## config.mk

```make
export PLATFORM = ihp-sg13g2
export DESIGN_NAME = scan_display
export DESIGN_NICKNAME = d
export VERILOG_FILES = /design/src/rtl/scan_display.sv
export SDC_FILE = /design/constraint.sdc
export NUM_CORES = 1
export LEC_CHECK = 0
export BUFFER_PORTS_ARGS = -buffer_cell sg13g2_buf_2
export CAP_MARGIN = 0
export CORE_UTILIZATION = 30
export DETAILED_ROUTE_END_ITERATION = 10
export PLACE_DENSITY = 0.52
export REMOVE_ABC_BUFFERS = 1
export SLEW_MARGIN = 10
export SYNTH_ARGS = -nofsm -noshare
export SYNTH_HDL_FRONTEND = slang
export SYNTH_SLANG_ARGS = --single-unit
```

## constraint.sdc

```tcl
create_clock -name clk -period 1.6 [get_ports clk]
set_clock_uncertainty 0.1 [all_clocks]
set_input_delay 0.16 -clock clk [delete_from_list [all_inputs] [get_ports clk]]
set_output_delay 0.16 -clock clk [all_outputs]
set_load 0.005 [all_outputs]
```

## src/rtl/scan_display.sv

```systemverilog
// scan_display: 4-digit common-anode 7-segment scanner with a per-frame digit snapshot.
// Optional macro LEADING_ZERO_BLANK_EN darkens leading zero minute / tens-of-seconds digits.
module scan_display #(
    parameter int unsigned SCAN_DIV = 50000,
    parameter int unsigned DIV_BITS = 16,
    parameter logic [3:0]  DP_MASK  = 4'b1010
) (
    input  logic       clk,
    input  logic       clr,
    input  logic       en,
    input  logic [3:0] q_0,
    input  logic [3:0] q_s_0,
    input  logic [3:0] q_s_1,
    input  logic [3:0] q_m,
    output logic [3:0] an,
    output logic [6:0] seg,
    output logic       dp
);

    localparam logic [DIV_BITS-1:0] PRESC_LAST = DIV_BITS'(SCAN_DIV - 1);

    logic [DIV_BITS-1:0] presc_q, presc_d;
    logic [1:0]          idx_q, idx_d;
    logic [15:0]         snap_q, snap_d;
    logic [3:0]          an_q, an_d;
    logic [6:0]          seg_q, seg_d;
    logic                dp_q, dp_d;
    logic                tick;
    logic                blank;
    logic [3:0]          digit;

    function automatic logic [6:0] bcd_to_seg(input logic [3:0] v);
        case (v)
            4'd0:    return 7'b1000000;
            4'd1:    return 7'b1111001;
            4'd2:    return 7'b0100100;
            4'd3:    return 7'b0110000;
            4'd4:    return 7'b0011001;
            4'd5:    return 7'b0010010;
            4'd6:    return 7'b0000010;
            4'd7:    return 7'b1111000;
            4'd8:    return 7'b0000000;
            4'd9:    return 7'b0010000;
            default: return 7'b0111111;
        endcase
    endfunction

    always_comb begin
        tick    = (presc_q == PRESC_LAST);
        presc_d = tick ? '0 : presc_q + DIV_BITS'(1);
        idx_d   = tick ? idx_q + 2'd1 : idx_q;
        // All four digits are captured together on the frame wrap so the display never tears.
        snap_d  = (tick && idx_q == 2'd3) ? {q_m, q_s_1, q_s_0, q_0} : snap_q;

        case (idx_q)
            2'd0:    digit = snap_q[3:0];
            2'd1:    digit = snap_q[7:4];
            2'd2:    digit = snap_q[11:8];
            default: digit = snap_q[15:12];
        endcase

        blank = 1'b0;
`ifdef LEADING_ZERO_BLANK_EN
        if (idx_q == 2'd3 && snap_q[15:12] == 4'd0)
            blank = 1'b1;
        if (idx_q == 2'd2 && snap_q[15:12] == 4'd0 && snap_q[11:8] == 4'd0)
            blank = 1'b1;
`endif

        seg_d = bcd_to_seg(digit);
        if (!en || blank) begin
            an_d = 4'b1111;
            dp_d = 1'b1;
        end else begin
            an_d = ~(4'b0001 << idx_q);
            dp_d = ~DP_MASK[idx_q];
        end
    end

    always_ff @(posedge clk or posedge clr) begin
        if (clr) begin
            presc_q <= '0;
            idx_q   <= 2'd0;
            snap_q  <= 16'h0000;
            an_q    <= 4'b1111;
            seg_q   <= 7'h7F;
            dp_q    <= 1'b1;
        end else begin
            presc_q <= presc_d;
            idx_q   <= idx_d;
            snap_q  <= snap_d;
            an_q    <= an_d;
            seg_q   <= seg_d;
            dp_q    <= dp_d;
        end
    end

    assign an  = an_q;
    assign seg = seg_q;
    assign dp  = dp_q;

endmodule

```

==> results_dict.tcl, run 1 <==
set metrics [dict create \
    drive_above_1_share 0.179 \
    power_frac_clock 0.222 \
    cap_violations 0 \
    globalRoute.busiestLayer "Metal2" \
    metal2_usage 0.0863 \
    ys_types 29 \
    synth-seq-area-share 0.593 \
    arrival_ns 1.35 \
    min_path_type "input pin to flip-flop" \
    numPortBuffers 30 \
    pin_count 31 \
    wl_per_cell_microns 23.0 \
    fillers 782 \
    synth_top_area_cell "dfrbpq_1" \
    rrSetupSlack_ns 0.27 \
    yosysWarnings 1 \
    power.density_nw_per_um2 457 \
    p_switching_uw 261 \
    routed_wl_mm 5.53 \
    clockBufferDepth 2 \
    hold_violations 0 \
    worstMarginPinSlew_ns 0.306 \
    finalNetCount 259 \
    setup_ws_ns 0.269 \
    drt_iter0_markers 48 \
    fin_tns_setup_ns 0 \
    dieArea_sq_um 21800 \
    first_global_vias 1417 \
    gr-total-overflow 0 \
    clock_latency_ns 0.23 \
    metal3_usage 0.0638 \
    grt_max_degree 9 \
    grt_pass1_wl_mm 8.74 \
    pwr-share-seq 0.752 \
    status "completed" \
    worstSetupPathType "flip-flop to flip-flop" \
    ctsHtreeMaxLevel 3 \
    postCtsSetupRepairBufs 0 \
    drcViolationCount 0 \
    max_freq_mhz 751 \
    die_w_microns 148 \
    cts.sinks 46 \
    pre_cts_ws_ns 0.270 \
    setup_viol 0 \
    route.metal3.wl_mm 2.61 \
    initial_utilization 0.310 \
    intPower_mw 1.76 \
    place.gp.congestion 0.484 \
    wl_metal2_mm 2.90 \
    cts.clk_slew.worst_paths_ns 0.05 \
    vias_per_cell 5.61 \
    taps 0 \
    pwr-share-comb 0.025 \
    detail-route-antenna-nets 0 \
    ys.flop_type "dfrbpq_1" \
    syn_area_sq_um 3800 \
    route.vias.total 1347 \
    die_h_microns 148 \
    syn2layout_area_growth_pct 16.2 \
    cts_tree "built" \
    total_power_mw 2.02 \
    synth.most_common_cell "dfrbpq_1" \
    rsz0062_at_grt "no" \
    syn_area_per_cell_sq_um 21.5 \
    p_leak_nw 510 \
    synth.area.top_cells "dfrbpq_1, mux2_1, mux4_1" \
    grt_util_metal4 0 \
    yosys-top-cells-count "dfrbpq_1, inv_1, mux2_1, nand2_1" \
    wl_metal4_microns 17 \
    core_area_sq_um 12300 \
    dp_hpwl_mm 4.13 \
    worstSetupEndpointType "flip-flop" \
    cts_buffers 9 \
    startpoint_type "flip-flop" \
    critPathRequiredTime_ns 1.62 \
    finalCritPeriodShare 0.832 \
    row_count 29 \
    cp_max_fo 7 \
    drv_slew 0 \
    synth_top_area_share 0.593 \
    antenna_found_initial 0 \
    worst_ir_drop_vdd_v 0.00415 \
    num_antenna_cells 0 \
    dr.pass1.iters 4 \
    syn_inst 177 \
    fin_crit_ns 1.33 \
    fanout_violations 0 \
    track_usage 0.0369 \
    swShare 0.129 \
    ys_ff_latch 46 \
    slew_headroom 0.878 \
    cts-root-buf "buf_4" \
]
[logic make-up after synthesis]
group	synth area share
compound gates	0.0329
xor+xnor	0.0535
buf+inv	0.0549
flops	0.593
mux	0.121
simple gates	0.144
[power groups by stage]
stage | logic [mW] | clock network (mW) | registers, mW
floorplan | 0.0116 | 0 | 1.54
global placement | 0.0359 | 0 | 1.54
detailed placement | 0.0355 | 0 | 1.54
CTS | 0.0390 | 0.469 | 1.52
global route | 0.0565 | 0.511 | 1.52
finish | 0.0511 | 0.449 | 1.52
[timing repair]
item | in CTS | in global routing
gates resized for setup | 0 | 0
hold endpoints to repair | 4 | 9
hold buffers | 2 | 9
[routing by layer]
metal / vias to the layer above / part of all wire
Metal1: 763 / -
Metal2: 580 / 0.52
Metal3: 4 / 0.47
Metal4: 0 / 0.0031
Metal5: - / 0
[worst paths after layout]
check,start,endpoint,cells after the start
setup / recovery,presc_q[12],snap_q[7],5
hold / removal,q_s_0[2],snap_q[6],2
setup reg to reg,presc_q[12],snap_q[7],5
hold reg to reg,presc_q[3],presc_q[3],1
max in group asynchronous,clr,seg[2],4
min in group asynchronous,clr,snap_q[4],2
[critical path, stage by stage, from the launching register on]
cell and delay, ns:
dfrbpq_1 0.21, or2_1 0.14, nor4_2 0.16, and4_1 0.21
buf_1 0.20, mux2_1 0.20
[state kept, by name, indices dropped and copies added, names as in the netlist]
| signal | count |
|---|---|
| presc_q | 16 |
| snap_q | 16 |
| seg | 7 |
| an | 4 |
| idx_q | 2 |
| dp | 1 |
[placed cells by master (no fill, tap or decap), drive strengths merged, types with 2 or more instances in the layout]
cell	Yosys	routed
nor2	9	9
or2	5	5
dfrbpq	46	46
dlygate4sd3	0	11
nor2b	2	2
a22oi	2	2
nor3	5	5
and2	8	8
nor4	4	4
a21oi	3	3
mux2	17	17
mux4	4	4
nand2	10	10
xnor2	9	9
o21ai	4	4
and3	2	2
nand3	5	5
a21o	2	2
xor2	5	5
inv	21	23
nand2b	2	2
or3	2	2
buf	5	55
nand4	3	3
[layout make-up]
class	instances	area, sq um	share of cell area
clock buffer	9	131	0.0296
clock inverter	2	10.9	0.00247
inverter	21	114	0.0259
multi-input combinational	105	1340	0.303
sequential	46	2250	0.510
timing repair buffer	57	570	0.129
[per-stage QoR]
stage	hold WS, ns	instance area (sq um)	cells	utilization
after floorplan	0.154	3710	172	-
after global placement	0.187	4100	218	0.334
after detailed placement	0.189	4100	218	0.334
after CTS	0.000518	4270	231	0.348
after global routing	0.00218	4420	240	0.360
final	0.0181	4420	240	0.360
Power figures use the tool's default switching activity.
==> run 2, diff against run 1 <==
--- a/config.mk
+++ b/config.mk
@@ -5,11 +5,12 @@
 export SDC_FILE = /design/constraint.sdc
 export NUM_CORES = 1
 export LEC_CHECK = 0
+export ABC_AREA = 1
 export BUFFER_PORTS_ARGS = -buffer_cell sg13g2_buf_2
 export CAP_MARGIN = 0
 export CORE_UTILIZATION = 30
 export DETAILED_ROUTE_END_ITERATION = 10
-export PLACE_DENSITY = 0.52
+export PLACE_DENSITY = 0.54
 export REMOVE_ABC_BUFFERS = 1
 export SLEW_MARGIN = 10
 export SYNTH_ARGS = -nofsm -noshare
==> constraint.sdc (replaced) <==
create_clock -name clk -period 1.1 [get_ports clk]
set_clock_uncertainty 0.1 [all_clocks]
set_input_delay 0.11 -clock clk [delete_from_list [all_inputs] [get_ports clk]]
set_output_delay 0.11 -clock clk [all_outputs]
set_load 0.005 [all_outputs]
==> run 2 against run 1 <==
  * The flow now finishes with violations (setup timing)
  * Critical path depth is 4 higher
  * Die area is 2.8% lower
  * Worst hold slack improved by 0.12 ns
  * Via count grew 22%
  * Clock power rose by 46%
  * Area after synthesis shrank 3.7%
  * Worst setup slack got worse by 0.56 ns
  * Fmax down 4.4%
  * Routed wire length increased by 12%
  * Sequential power grew 50%
  * Critical path type unchanged
==> results_dict.tcl, run 2 <==
set metrics [dict create \
    dr.pass1.iters 4 \
    startpoint_type "flip-flop" \
    setup_viol 33 \
    cts.sinks 46 \
    status "complete, but fails checks" \
    whs_ns 0.137 \
    final_common_cell "buf_1" \
    violations "setup timing" \
    cts.clk_slew.worst_paths_ns 0.04 \
    syn_inst 195 \
    drcViolationCount 0 \
    num_antenna_cells 0 \
    gr-total-overflow 0 \
    syn2layout_area_growth_pct 40.1 \
    core_area_sq_um 11600 \
    pin_count 31 \
    power.density_nw_per_um2 608 \
    taps 0 \
    vias_per_cell 4.92 \
    synth_top_area_share 0.616 \
    yosys-top-cells-count "dfrbpq_1, inv_1, mux2_1, nor2_1, nand2_1" \
    finalCritPeriodShare 1.27 \
    routed_wl_mm 6.20 \
    fanout_violations 0 \
    ys_ff_latch 46 \
    wl_per_cell_microns 18.6 \
    reg2reg_from "presc_q[0]" \
    dp_hpwl_mm 4.58 \
    worstSetupPathType "flip-flop to flip-flop" \
    cap_violations 0 \
    ctsHtreeMaxLevel 3 \
    cts_tree "built" \
    cp_slowest_stage_delay_ns 0.19 \
    track_usage 0.0427 \
    first_global_vias 1831 \
    cp_max_fo 4 \
    numPortBuffers 30 \
    ys_types 20 \
    p_leak_nw 437 \
    ys.flop_type "dfrbpq_1" \
    final_core_util 0.441 \
    synth.most_common_cell "dfrbpq_1" \
    row_count 28 \
    cts_buffers 9 \
    dieArea_sq_um 21100 \
    fin_crit_ns 1.39 \
    worstSetupEndpointType "flip-flop" \
    synth_top_area_cell "dfrbpq_1" \
    final_cell_count_no_fill 333 \
    synth-seq-area-share 0.616 \
    cts-root-buf "buf_4" \
    worstMarginPinSlew_ns 0.205 \
    drive_above_1_share 0.261 \
    synth_comb_area_leader "simple AND/OR/NAND/NOR gates" \
    critPathRequiredTime_ns 1.11 \
    grt_pass1_wl_mm 10.3 \
    yosys.area_share.simple 0.166 \
    cp_num_buf_inv 0 \
    muxShareOfSynthArea 0.0794 \
    crit_start "presc_q[0]" \
    worst_ir_drop_vdd_v 0.00718 \
    syn_area_per_cell_sq_um 18.8 \
    cp_cell_sequence "nand2_2 > nor3_2 > nand4_1 > nor3_2 > nand4_1 > nor3_2 > nand2_2 > nand2_2 > nor2b_2" \
    synth.area.top_cells "dfrbpq_1, mux2_1, inv_1" \
    finalNetCount 352 \
    grt_max_degree 9 \
    fin_tns_setup_ns -4.14 \
    rsz0062_at_grt "yes" \
    max_freq_mhz 718 \
    crit_path_top_delay_cell "dfrbpq_2" \
    synth_compound_gate_area_share 0.0421 \
    hold_violations 0 \
    yosysWarnings 1 \
    total_power_mw 3.12 \
    slew_headroom 0.918 \
    initial_utilization 0.314 \
    route.vias.total 1640 \
    min_path_type "input pin to async pin" \
    fin_area_sq_um 5130 \
    detail-route-antenna-nets 0 \
    syn_area_sq_um 3660 \
    drt_iter0_markers 118 \
    arrival_ns 1.41 \
    pre_cts_ws_ns -0.296 \
    dp.cells 292 \
    place.gp.congestion 0.490 \
    drv_slew 0 \
    antenna_found_initial 0 \
    crit_family "simple AND/OR/NAND/NOR gates" \
    synth_xor_area_frac 0.0317 \
    die_h_microns 145 \
    dpl_cell_area_sq_um 4460 \
    clock_latency_ns 0.23 \
    clockBufferDepth 2 \
    die_w_microns 145 \
    most-common-layout-cells "buf_1, dfrbpq_1, inv_1" \
    setup_ws_ns -0.292 \
]
## run 2: changes by cell type in the layout (fill, tap and decap cells not counted), moves of 6 or more
cell and delta:
nor2_2 +9, dlygate4sd3_1 +6, inv_1 +15, buf_1 +52, buf_2 +6, nand2_2 +9
## run 2: worst paths after layout
check	endpoint	slack [ns]	cells past startpoint
min reg2reg	snap_q[5]	0.22	1
max	presc_q[15]	-0.29	9
min	snap_q[9]	0.14	2
max reg2reg	presc_q[15]	-0.29	9
max in group asynchronous	seg[4]	0.49	4
min in group clk	snap_q[5]	0.22	1
## run 2: metal layers
layer / global-route usage / up-vias / wire [microns]
Metal3: 0.0685 / 16 / 2700
Metal2: 0.107 / 674 / 3380
Metal1: - / 948 / -
Metal5: 0 / - / 0
Metal4: 0 / 2 / 110
## run 2: power by group
group	internal [mW]	switching (mW)
logic	0.107	0.0688
registers	2.27	0.0128
clock network	0.306	0.350
total	2.68	0.431
## run 2: area by class of cell
class / instances / area (sq um)
Fill cell: 707 / 6510
Sequential cell: 46 / 2260
Timing Repair Buffer: 128 / 1250
Multi-Input combinational cell: 107 / 1240
Inverter: 41 / 232
Clock buffer: 9 / 131
Clock inverter: 2 / 10.9
## run 2: what timing repair did
action,in CTS,in global routing
endpoints found under the setup margin,32,36
setup buffers,12,3
pin swaps,14,10
hold buffers,17,0
resized for setup,22,11
endpoints found under the hold margin,21,0
## run 2: kinds of logic (layout without fill, tap and decap cells)
logic type | count (synthesis) | in the layout
DFF | 46 | 46
muxes | 16 | 16
and+or+nand+nor | 67 | 67
buffers and inverters | 42 | 180
xor gates and xnor gates | 8 | 8
AOI/OAI and AO/OA | 16 | 16
